<file path="config.mk">
export PLATFORM = ihp-sg13g2
export DESIGN_NAME = uart_rx_massiv_collector
export DESIGN_NICKNAME = d
export VERILOG_FILES = /design/src/rtl/uart_rx_massiv_collector.sv
export SDC_FILE = /design/constraint.sdc
export NUM_CORES = 1
export LEC_CHECK = 0
export BUFFER_PORTS_ARGS = -buffer_cell sg13g2_buf_4
export CORE_ASPECT_RATIO = 1.2
export CORE_MARGIN = 20
export CORE_UTILIZATION = 44
export CTS_CLUSTER_DIAMETER = 50
export DETAILED_ROUTE_END_ITERATION = 7
export PLACE_DENSITY = 0.66
export SYNTH_ARGS = -nofsm -noshare
export SYNTH_HDL_FRONTEND = slang
export SYNTH_SLANG_ARGS = --single-unit
</file>
<file path="constraint.sdc">
create_clock -name IN_CLOCK -period 1.55 [get_ports IN_CLOCK]
set_input_delay 0.155 -clock IN_CLOCK [delete_from_list [all_inputs] [get_ports IN_CLOCK]]
set_output_delay 0.155 -clock IN_CLOCK [all_outputs]
set_load 0.05 [all_outputs]
</file>
<file path="src/rtl/uart_rx_massiv_collector.sv">
// Gathers consecutive UART RX packs into one pack-array frame, closed on full or idle gap,
// and holds the frame until the consumer acknowledges it.
module uart_rx_massiv_collector #(
    parameter int unsigned UART_BAUD_RATE           = 9600,
    parameter int unsigned CLOCK_FREQUENCY          = 50000000,
    parameter int unsigned NUM_OF_DATA_BITS_IN_PACK = 8,
    parameter int unsigned RX_MASSIV_DEEP           = 4,
    parameter int unsigned IDLE_GAP_BITS            = 20,
    parameter int unsigned RX_MASSIV_DEEP_LOG_2     = $clog2(RX_MASSIV_DEEP)
) (
    input  logic                                                 IN_CLOCK,
    input  logic                                                 IN_RESET,
    input  logic                                                 IN_PACK_READY,
    input  logic [NUM_OF_DATA_BITS_IN_PACK-1:0]                  IN_PACK_DATA,
    input  logic                                                 IN_PACK_ERROR,
    input  logic                                                 IN_FRAME_ACK,
    output logic                                                 OUT_FRAME_VALID,
    output logic [NUM_OF_DATA_BITS_IN_PACK*RX_MASSIV_DEEP-1:0]   OUT_FRAME_DATA,
    output logic [RX_MASSIV_DEEP_LOG_2:0]                        OUT_FRAME_NUM_PACKS,
    output logic                                                 OUT_FRAME_ERROR,
    output logic                                                 OUT_FRAME_OVERFLOW,
    output logic                                                 OUT_BUSY
);

    localparam int unsigned N            = NUM_OF_DATA_BITS_IN_PACK;
    localparam int unsigned D            = RX_MASSIV_DEEP;
    localparam int unsigned FW           = N * D;
    localparam int unsigned CW           = RX_MASSIV_DEEP_LOG_2 + 1;
    localparam int unsigned CLKS_PER_BIT = CLOCK_FREQUENCY / UART_BAUD_RATE;
    localparam int unsigned IDLE_T       = CLKS_PER_BIT * IDLE_GAP_BITS;
    localparam int unsigned TW           = (IDLE_T > 1) ? $clog2(IDLE_T) : 1;

    typedef enum logic [1:0] {
        S_IDLE,
        S_COLLECT,
        S_HOLD
    } state_t;

    state_t          state;
    logic [TW-1:0]   timer;
    logic [FW-1:0]   frame_data;
    logic [CW-1:0]   frame_cnt;
    logic            frame_err;
    logic            frame_ovf;
    logic            start_frame;

    // An ack in the same cycle as a pack lets that pack open the next frame.
    assign start_frame = IN_PACK_READY &&
                         ((state == S_IDLE) || ((state == S_HOLD) && IN_FRAME_ACK));

    always_ff @(posedge IN_CLOCK or posedge IN_RESET) begin
        if (IN_RESET) begin
            state      <= S_IDLE;
            timer      <= '0;
            frame_data <= '0;
            frame_cnt  <= '0;
            frame_err  <= 1'b0;
            frame_ovf  <= 1'b0;
        end else if (start_frame) begin
            frame_data <= FW'(IN_PACK_DATA);
            frame_cnt  <= CW'(1);
            frame_err  <= IN_PACK_ERROR;
            frame_ovf  <= 1'b0;
            timer      <= '0;
            state      <= (D == 1) ? S_HOLD : S_COLLECT;
        end else begin
            case (state)
                S_COLLECT: begin
                    if (IN_PACK_READY) begin
                        for (int k = 0; k < int'(D); k++) begin
                            if (frame_cnt == CW'(k)) begin
                                frame_data[k*N +: N] <= IN_PACK_DATA;
                            end
                        end
                        frame_cnt <= frame_cnt + CW'(1);
                        frame_err <= frame_err | IN_PACK_ERROR;
                        timer     <= '0;
                        if (frame_cnt + CW'(1) == CW'(D)) begin
                            state <= S_HOLD;
                        end
                    end else if (timer == TW'(IDLE_T - 1)) begin
                        state <= S_HOLD;
                    end else begin
                        timer <= timer + TW'(1);
                    end
                end
                S_HOLD: begin
                    if (IN_FRAME_ACK) begin
                        frame_ovf <= 1'b0;
                        state     <= S_IDLE;
                    end else if (IN_PACK_READY) begin
                        frame_ovf <= 1'b1;
                    end
                end
                default: state <= S_IDLE;
            endcase
        end
    end

    assign OUT_FRAME_VALID     = (state == S_HOLD);
    assign OUT_BUSY            = (state == S_COLLECT);
    assign OUT_FRAME_DATA      = frame_data;
    assign OUT_FRAME_NUM_PACKS = frame_cnt;
    assign OUT_FRAME_ERROR     = frame_err;
    assign OUT_FRAME_OVERFLOW  = frame_ovf;

endmodule

</file>
==> results of run 1 <==
==> metal layers <==
metal   vias up  global-route usage
Metal1     1193                   -
Metal2     1048               0.155
Metal3       54              0.0898
Metal4        0                   0
Metal5        -                   0
==> critical path, stage by stage (launching register included) <==
cell	delay, ns
dfrbpq_1	0.24
and4_1	0.27
and2_2	0.16
nand4_1	0.16
nand2_2	0.12
buf_1	0.17
or4_1	0.12
nand3_1	0.07
==> power groups by stage <==
stage | sequential, mW | clock, mW | combinational, mW
3_5_place_dp | 2.86 | 0 | 2.04
4_1_cts | 2.83 | 0.527 | 2.05
5_1_grt | 2.86 | 0.572 | 2.15
2_1_floorplan | 3.51 | 0 | 0.636
3_3_place_gp | 2.85 | 0 | 2.03
6_report | 2.82 | 0.514 | 2.01
==> final timing paths <==
path / start / to / slack (ns) / cells past startpoint
worst max-delay path: timer[0] / timer[8] / 0.12 / 7
worst min-delay path: IN_PACK_DATA[6] / OUT_FRAME_DATA[30] / 0.1 / 3
worst max register to register: timer[0] / timer[8] / 0.12 / 7
worst min register to register: OUT_FRAME_DATA[16] / OUT_FRAME_DATA[16] / 0.30 / 2
max in group asynchronous: IN_RESET / OUT_FRAME_DATA[15] / 0.89 / 4
min in group asynchronous: IN_RESET / OUT_FRAME_DATA[31] / 0.27 / 2
==> final cells by class <==
| class | count | share of cell area |
|---|---|---|
| clock buffer | 9 | 0.0222 |
| timing repair buffer | 78 | 0.162 |
| sequential | 56 | 0.466 |
| multi-input combinational | 200 | 0.328 |
| inverter | 23 | 0.0219 |
==> state kept, by name (all words and copies together), names as in the netlist <==
name,count
OUT_FRAME_OVERFLOW,1
OUT_FRAME_DATA,32
OUT_FRAME_NUM_PACKS,3
OUT_FRAME_ERROR,1
timer,17
state,2
==> logic make-up (layout without fill, tap and decap cells) <==
group	count (synthesis)	in the layout
flip-flops	56	56
multiplexers	9	9
XOR/XNOR	1	1
buffers and inverters	35	110
AO/OA/AOI/OAI	58	58
AND/OR/NAND/NOR	132	132
==> layout by cell type (no fill, tap or decap), types with 4 or more instances in the layout <==
master	instances
buf_1	26
a21o_1	4
buf_4	60
mux2_1	8
nor2_1	7
nor2b_1	5
nand2_1	51
nor3_1	5
a22oi_1	5
or4_1	4
nand2b_1	13
a21oi_1	21
nand3_1	24
o21ai_1	26
inv_1	21
nand4_1	5
dfrbpq_1	56
==> results.ini, run 1 <==
[cells_and_area]
fill_cells=621
fin_util=0.538
areaGrowthSynthToFinish_pct=18.6
antenna_cells=0
final-seq-area_sq_um=2740
final_layout_size_suffix_gt1_frac=0.210
final_cell_area_sq_um=5890
multi_input_area_sq_um=1930
finalNetCount=381
final_cells=366

[worst_setup_path]
cp.required_ns=1.67
path_max_fanout=8
start_kind=flop
critPathCaptureType=flop
crit_type=reg2reg
crit_arrival_ns=1.55

[logic_synthesis]
ys_types=35
syn_avg_cell_area_sq_um=17.1
synth_mux_area_frac=0.0332
synth_fp_nets=304
yosys.area_share.simple=0.240
synth_comb_area_leader=simple AND/OR/NAND/NOR gates
yosys.area_share.xor_xnor=0.00292
seq_area_frac_synth=0.552
synthTopCellsByArea=dfrbpq_1 55%, nand2_1 7.5%, o21ai_1 4.7%
synth_top_area_share=0.552
syn_area_sq_um=4970
synth_most_common_cell=dfrbpq_1
ys.flop_type=dfrbpq_1
yosys_register_bits=56
synth_top_cells_by_count=56 x dfrbpq_1, 51 x nand2_1, 26 x o21ai_1, 24 x nand3_1
ys_warn_count=1
yosys.area.top_type=dfrbpq_1
syn-instance-count=291
synth_compound_area_frac=0.113

[timing]
finClkSkew_ns=0.00694
max_slew_margin=0.870
hold_viol_final=0
drv_fanout=0
final_max_slew_viol_count=0
fin_hold_ws_ns=0.0977
setup_tns_ns=0
worst_slack_ns=0.122
rsz0062_at_grt=no
timing.final.crit_share=0.921
worst_pin_slew_ns=0.326
setup_violations=0
finalCriticalPeriod_ns=1.43
fmax_ghz=0.700

[power]
vdd_ir_drop_max_mv=9.88
leakage_nw=347
combinationalPowerShare=0.376
p_switching_mw=1.75
p_int_mw=3.59
pwr_density_cell_nw_per_um2=908
seq_power_share=0.528
power_frac_clock=0.096
power_mw=5.35
switching_share=0.328

[global_route]
grt_max_degree=9
antenna_found_initial=0
grt_pass1_vias=2191
grt_use_total=0.0588
grt_overflow=0
grt_pass1_wl_microns=14100

[clock_network]
post_cts_resized=0
cts.htree.levels=3
cts.path.max_buffers=2
cts_buffers=9
clock-root-buffer=buf_4
cts_tree=built
clk_pin_slew_worst_paths_ns=0.05
clk-insertion-delay-late_ns=0.23
hold_buffers=0
postCtsSetupBuffers=0
tritoncts_num_sinks=56

[route]
drc_errors=0
detailroute.wirelength.metal3_microns=4160
dr.pass1.iters=4
viasPerCell=6.27
highest_layer=Metal4
wl_per_cell_microns=25.1
wl_metal4_microns=219
dr.first_iter.drc_count=153
wirelength_microns=9180
drtAntennaViolNets=0
drt-metal2-wl_microns=4800
vias=2295

[placement]
dp_hpwl_microns=7210
portBuffers=51
dp_cells=357
routabilityCongestion=0.536
post-place-ws_ns=0.130
dpl_cell_area_sq_um=5760

[run]
cap_violations=0

[min_path]
holdCritPathClass=in2reg

[die]
die_area_sq_um=21400
fp-row-count=30
taps=0
core_sq_um=10900
die_w_microns=137
ios=52
initial_utilization=0.454
die_y_microns=156

[outcome]
status=complete, no violations

(Power assumes the default switching activity.)
==> run 2: changes to the inputs <==
--- a/config.mk
+++ b/config.mk
@@ -7,11 +7,12 @@
 export LEC_CHECK = 0
 export BUFFER_PORTS_ARGS = -buffer_cell sg13g2_buf_4
 export CORE_ASPECT_RATIO = 1.2
-export CORE_MARGIN = 20
+export CORE_MARGIN = 30
 export CORE_UTILIZATION = 44
 export CTS_CLUSTER_DIAMETER = 50
 export DETAILED_ROUTE_END_ITERATION = 7
 export PLACE_DENSITY = 0.66
+export SLEW_MARGIN = 20
 export SYNTH_ARGS = -nofsm -noshare
 export SYNTH_HDL_FRONTEND = slang
 export SYNTH_SLANG_ARGS = --single-unit
==> run 2 against run 1 <==
Net effect: via count shrank 3.2%; power grew 0.45%; clock skew shrank 0.0013 ns; critical endpoint is now timer[13].
==> results.ini, run 2 (synthesis results as in run 1) <==
[outcome]
status=complete, no violations  ; unchanged

[timing]
finClkSkew_ns=0.00565  ; was 0.00694 ns
setup_tns_ns=0  ; unchanged
fmax_ghz=0.726  ; was 0.700 GHz
max_slew_margin=0.871  ; was 0.870
hold_viol_final=0  ; unchanged
drv_fanout=0  ; unchanged
final_max_slew_viol_count=0  ; unchanged
rsz0062_at_grt=no  ; unchanged
finalCriticalPeriod_ns=1.38  ; was 1.43 ns
timing.final.crit_share=0.889  ; was 0.921
worst_pin_slew_ns=0.323  ; was 0.326 ns
setup_violations=0  ; unchanged
worst_slack_ns=0.172  ; was 0.122 ns

[cells_and_area]
final_layout_size_suffix_gt1_frac=0.207  ; was 0.210
multi_input_area_sq_um=1930  ; unchanged
areaGrowthSynthToFinish_pct=18.4  ; was 18.6%
antenna_cells=0  ; unchanged
largest_register_ffs=32  ; unchanged
fill_cells=601  ; was 621
fin_util=0.537  ; was 0.538
final_common_cell=buf_4  ; unchanged
finalNetCount=382  ; was 381
final-seq-area_sq_um=2740  ; unchanged
layout_common_cells=60 x buf_4, 56 x dfrbpq_1, 51 x nand2_1  ; unchanged

[clock_network]
clock-root-buffer=buf_4  ; unchanged
clk_pin_slew_worst_paths_ns=0.05  ; about the same
clk-insertion-delay-late_ns=0.23  ; about the same
tritoncts_num_sinks=56  ; unchanged
cts.path.max_buffers=2  ; unchanged
post_cts_resized=0  ; unchanged
hold_buffers=0  ; unchanged
cts.htree.levels=3  ; unchanged
cts_tree=built  ; unchanged
cts_buffers=9  ; unchanged
postCtsSetupBuffers=0  ; unchanged

[worst_setup_path]
crit_type=reg2reg  ; unchanged
crit_arrival_ns=1.49  ; was 1.55 ns
critPathCaptureType=flop  ; unchanged
cp.required_ns=1.66  ; was 1.67 ns
crit_path_start=timer[0]  ; unchanged
start_kind=flop  ; unchanged
path_max_fanout=7  ; was 8
worstReg2RegStart=timer[0]  ; unchanged

[global_route]
grt_pass1_vias=2264  ; was 2191
grt_max_degree=9  ; unchanged
grt_pass1_wl_microns=15000  ; was 14100 microns
antenna_found_initial=0  ; unchanged
grt_overflow=0  ; unchanged
grt_use_total=0.0493  ; was 0.0588

[power]
vdd_ir_drop_max_mv=5.42  ; was 9.88 mV
leakage_nw=352  ; was 347 nW
power_mw=5.37  ; was 5.35 mW
pwr_density_cell_nw_per_um2=913  ; was 908 nW/um^2

[placement]
post-place-ws_ns=0.205  ; was 0.130 ns
routabilityCongestion=0.534  ; was 0.536
portBuffers=51  ; unchanged
dp_hpwl_microns=8040  ; was 7210 microns

[route]
dr.first_iter.drc_count=122  ; was 153
dr.pass1.iters=4  ; unchanged
drtAntennaViolNets=0  ; unchanged
wirelength_microns=9910  ; was 9180 microns
viasPerCell=6.05  ; was 6.27
drc_errors=0  ; unchanged
wl_per_cell_microns=27.0  ; was 25.1 microns
vias=2221  ; was 2295

[die]
fp-row-count=30  ; unchanged
die_area_sq_um=27700  ; was 21400 sq um
initial_utilization=0.454  ; unchanged
core_sq_um=10900  ; unchanged
ios=52  ; unchanged
taps=0  ; unchanged
die_w_microns=157  ; was 137 microns
die_y_microns=176  ; was 156 microns

[min_path]
hold_start=IN_PACK_DATA[5]  ; was IN_PACK_DATA[6]
holdCritPathClass=in2reg  ; unchanged

[run]
cap_violations=0  ; unchanged

==> run 2: cell count changes in the layout (fill, tap and decap cells not counted) <==
cell	previous run	this run
buf_1	26	28
buf_8	1	0
==> run 2: final timing paths <==
path / end / slack, ns / cells after the start
min in group asynchronous: OUT_FRAME_OVERFLOW / 0.18 / 2
min reg2reg: OUT_FRAME_DATA[16] / 0.30 / 2
max: timer[13] / 0.17 / 5
min: OUT_FRAME_DATA[29] / 0.1 / 3
max reg2reg: timer[13] / 0.17 / 5
max in group asynchronous: OUT_FRAME_DATA[15] / 0.82 / 4
==> run 2: worst max-delay path, stage by stage (launching register included) <==
cell and delay (ns):
dfrbpq_1 0.24, and4_1 0.26, nand3_1 0.23, nor4_1 0.31, nand2_1 0.11, o21ai_1 0.09
==> run 2: area by class of cell <==
class                      instances  share of cell area
multi-input combinational        200               0.329
timing repair buffer              79               0.160
clock buffer                       9              0.0222
sequential                        56               0.467
inverter                          23              0.0219
==> run 2: routing by layer <==
layer / vias up / global-route usage / wire length [microns]
Metal4: 0 / 0 / 84
Metal3: 22 / 0.0788 / 4360
Metal2: 1009 / 0.123 / 5470
Metal5: - / 0 / 0
Metal1: 1190 / - / -
==> run 2: where the power goes <==
| group | switching, mW | internal (mW) |
|---|---|---|
| sequential | 0.212 | 2.61 |
| clock | 0.289 | 0.214 |
| combinational | 1.27 | 0.766 |
==> run 2: per-stage QoR <==
| step | cell area, sq um | instances | hold slack (ns) |
|---|---|---|---|
| 4_1_cts | 5880 | 367 | 0.0856 |
| 6_report | 5880 | 367 | 0.0998 |
| 3_3_place_gp | 5750 | 358 | 0.289 |
| 3_5_place_dp | 5750 | 358 | 0.293 |
| 2_1_floorplan | 4970 | 291 | 0.254 |
| 5_1_grt | 5880 | 367 | 0.0800 |
==> run 3: changes to the inputs <==
--- a/config.mk
+++ b/config.mk
@@ -12,6 +12,7 @@
 export CTS_CLUSTER_DIAMETER = 50
 export DETAILED_ROUTE_END_ITERATION = 7
 export PLACE_DENSITY = 0.66
+export RECOVER_POWER = 100
 export SLEW_MARGIN = 20
 export SYNTH_ARGS = -nofsm -noshare
 export SYNTH_HDL_FRONTEND = slang
==> run 3 against run 2 <==
Net effect: clock skew shrank 0.0020 ns; sequential power is essentially flat; via count grew 0.36%; critical path type unchanged; first-iteration DRC count shrank 18%; routed wire length grew 0.22%; global-route usage is the same; count of clock-buffer cells in the layout is the same; utilization shrank 3.0 points; sequential share of layout area grew 2.7 points; largest cell class unchanged; die area is the same.
==> results.ini, run 3 (synthesis results as in run 1) <==
[clock_network]
hold_buffers=0  ; unchanged
clock-root-buffer=buf_4  ; unchanged
cts.htree.levels=3  ; unchanged
post_cts_resized=0  ; unchanged
cts_tree=built  ; unchanged
clk-insertion-delay-late_ns=0.23  ; about the same
cts_buffers=9  ; unchanged
tritoncts_num_sinks=56  ; unchanged
clk_pin_slew_worst_paths_ns=0.05  ; about the same
cts.path.max_buffers=2  ; unchanged
postCtsSetupBuffers=0  ; unchanged

[power]
switching_share=0.344  ; was 0.330
power_mw=5.04  ; was 5.37 mW
vdd_ir_drop_max_mv=5.39  ; was 5.42 mV
seq_power_share=0.555  ; was 0.526
p_switching_mw=1.74  ; was 1.77 mW
pwr_density_cell_nw_per_um2=907  ; was 913 nW/um^2
combinationalPowerShare=0.346  ; was 0.380
power_frac_clock=0.100  ; was 0.094
p_int_mw=3.31  ; was 3.59 mW
leakage_nw=359  ; was 352 nW

[global_route]
grt_pass1_vias=2264  ; unchanged
antenna_found_initial=0  ; unchanged
grt_max_degree=9  ; unchanged
grt_use_total=0.0493  ; unchanged
grt_pass1_wl_microns=15000  ; unchanged
grt_overflow=0  ; unchanged

[placement]
dp_cells=358  ; unchanged
dp_hpwl_microns=8040  ; unchanged
dpl_cell_area_sq_um=5750  ; unchanged
routabilityCongestion=0.534  ; unchanged
portBuffers=51  ; unchanged

[worst_setup_path]
crit_type=reg2reg  ; unchanged
r2r_cells=7  ; was 5
crit_path_start=timer[0]  ; unchanged
worstReg2RegStart=timer[0]  ; unchanged
r2r-end=timer[6]  ; was timer[13]
crit_arrival_ns=1.54  ; was 1.49 ns
crit_buf_inv=1  ; was 0
cp_cell_sequence=and4_1 -> and2_1 -> nand4_1 -> nand2_1 -> buf_1 -> or4_1 -> nand3_1  ; was and4_1 -> nand3_1 -> nor4_1 -> nand2_1 -> o21ai_1
critPathCaptureType=flop  ; unchanged
start_kind=flop  ; unchanged
slowest_stage=and4_1  ; was nor4_1
path_max_fanout=7  ; unchanged
cp.required_ns=1.67  ; was 1.66 ns
regToRegSetupSlack_ns=0.12  ; was 0.17 ns
path_delay_family=simple AND/OR/NAND/NOR gates  ; unchanged
crit_path_max_incr_delay_ns=0.26  ; was 0.31 ns

[cells_and_area]
final_cells=367  ; unchanged
final_common_cell=buf_1  ; was buf_4
multi_input_area_sq_um=1900  ; was 1930 sq um
fill_cells=636  ; was 601
areaGrowthSynthToFinish_pct=11.9  ; was 18.4%
finalNetCount=382  ; unchanged
final_layout_size_suffix_gt1_frac=0.0763  ; was 0.207
antenna_cells=0  ; unchanged
final-seq-area_sq_um=2740  ; unchanged
fin_util=0.508  ; was 0.537
layout_common_cells=67 x buf_1, 56 x dfrbpq_1, 53 x nand2_1  ; was 60 x buf_4, 56 x dfrbpq_1, 51 x nand2_1
final_cell_area_sq_um=5560  ; was 5880 sq um
largest_register_ffs=32  ; unchanged

[die]
die_y_microns=176  ; unchanged
die_area_sq_um=27700  ; unchanged
initial_utilization=0.454  ; unchanged
die_w_microns=157  ; unchanged
taps=0  ; unchanged
core_sq_um=10900  ; unchanged
ios=52  ; unchanged
fp-row-count=30  ; unchanged

[min_path]
holdCritPathClass=in2reg  ; unchanged
whs_endpoint=OUT_FRAME_DATA[29]  ; unchanged
min_path_cells=3  ; unchanged
hold_start=IN_PACK_DATA[5]  ; unchanged

[timing]
worst_pin_slew_ns=0.471  ; was 0.323 ns
setup_tns_ns=0  ; unchanged
max_slew_margin=0.812  ; was 0.871
hold_viol_final=0  ; unchanged
finalCriticalPeriod_ns=1.43  ; was 1.38 ns
setup_violations=0  ; unchanged
fmax_ghz=0.701  ; was 0.726 GHz
rsz0062_at_grt=no  ; unchanged
timing.final.crit_share=0.921  ; was 0.889
finClkSkew_ns=0.00364  ; was 0.00565 ns
drv_fanout=0  ; unchanged
final_max_slew_viol_count=0  ; unchanged

[route]
vias=2229  ; was 2221
dr.pass1.iters=4  ; unchanged
wl_metal4_microns=138  ; was 84 microns
viasPerCell=6.07  ; was 6.05
dr.first_iter.drc_count=100  ; was 122
wirelength_microns=9930  ; was 9910 microns
drtAntennaViolNets=0  ; unchanged
detailroute.wirelength.metal3_microns=4360  ; unchanged
drc_errors=0  ; unchanged
wl_per_cell_microns=27.1  ; was 27.0 microns
drt-metal2-wl_microns=5430  ; was 5470 microns

[outcome]
status=complete, no violations  ; unchanged

[run]
cap_violations=0  ; unchanged

-- run 3: area by class of cell --
cell class	instances	share of cell area
flip-flops and latches	56	0.494
multi-input cells	200	0.341
repair buffers	79	0.119
clock buffers	9	0.0235
inverters	23	0.0229
-- run 3: power groups by stage --
stage | Sequential [mW] | Combinational, mW | Clock [mW]
global placement | 2.85 | 2.06 | 0
detailed placement | 2.86 | 2.07 | 0
floorplan | 3.51 | 0.636 | 0
global route | 2.84 | 1.89 | 0.566
finish | 2.80 | 1.74 | 0.503
CTS | 2.83 | 2.08 | 0.522
-- run 3: per-stage QoR --
| stage | worst slack (ns) | hold slack [ns] |
|---|---|---|
| final | 0.123 | 0.0977 |
| after CTS | 0.189 | 0.0856 |
| after floorplan | 0.206 | 0.254 |
| after detailed placement | 0.205 | 0.293 |
| after global placement | 0.237 | 0.289 |
| after global routing | 0.0395 | 0.0800 |
-- run 3: tightest hold or removal path: stages --
cell	delay, ns
buf_4	0.07
nand3_1	0.04
o21ai_1	0.04
-- run 3: metal layers --
metal / vias up / share of wire / track usage
Metal1: 1188 / - / -
Metal2: 1023 / 0.55 / 0.123
Metal4: 0 / 0.014 / 0
Metal5: - / 0 / 0
Metal3: 18 / 0.44 / 0.0788
-- run 3: worst max path at each step --
stage	to	slack, ns	cells after the start
5_1_grt	OUT_FRAME_DATA[2]	0.04	7
6_report	timer[6]	0.12	7
3_3_place_gp	timer[6]	0.24	7
4_1_cts	timer[13]	0.19	5
2_1_floorplan	OUT_FRAME_DATA[0]	0.21	1
3_5_place_dp	timer[6]	0.20	7
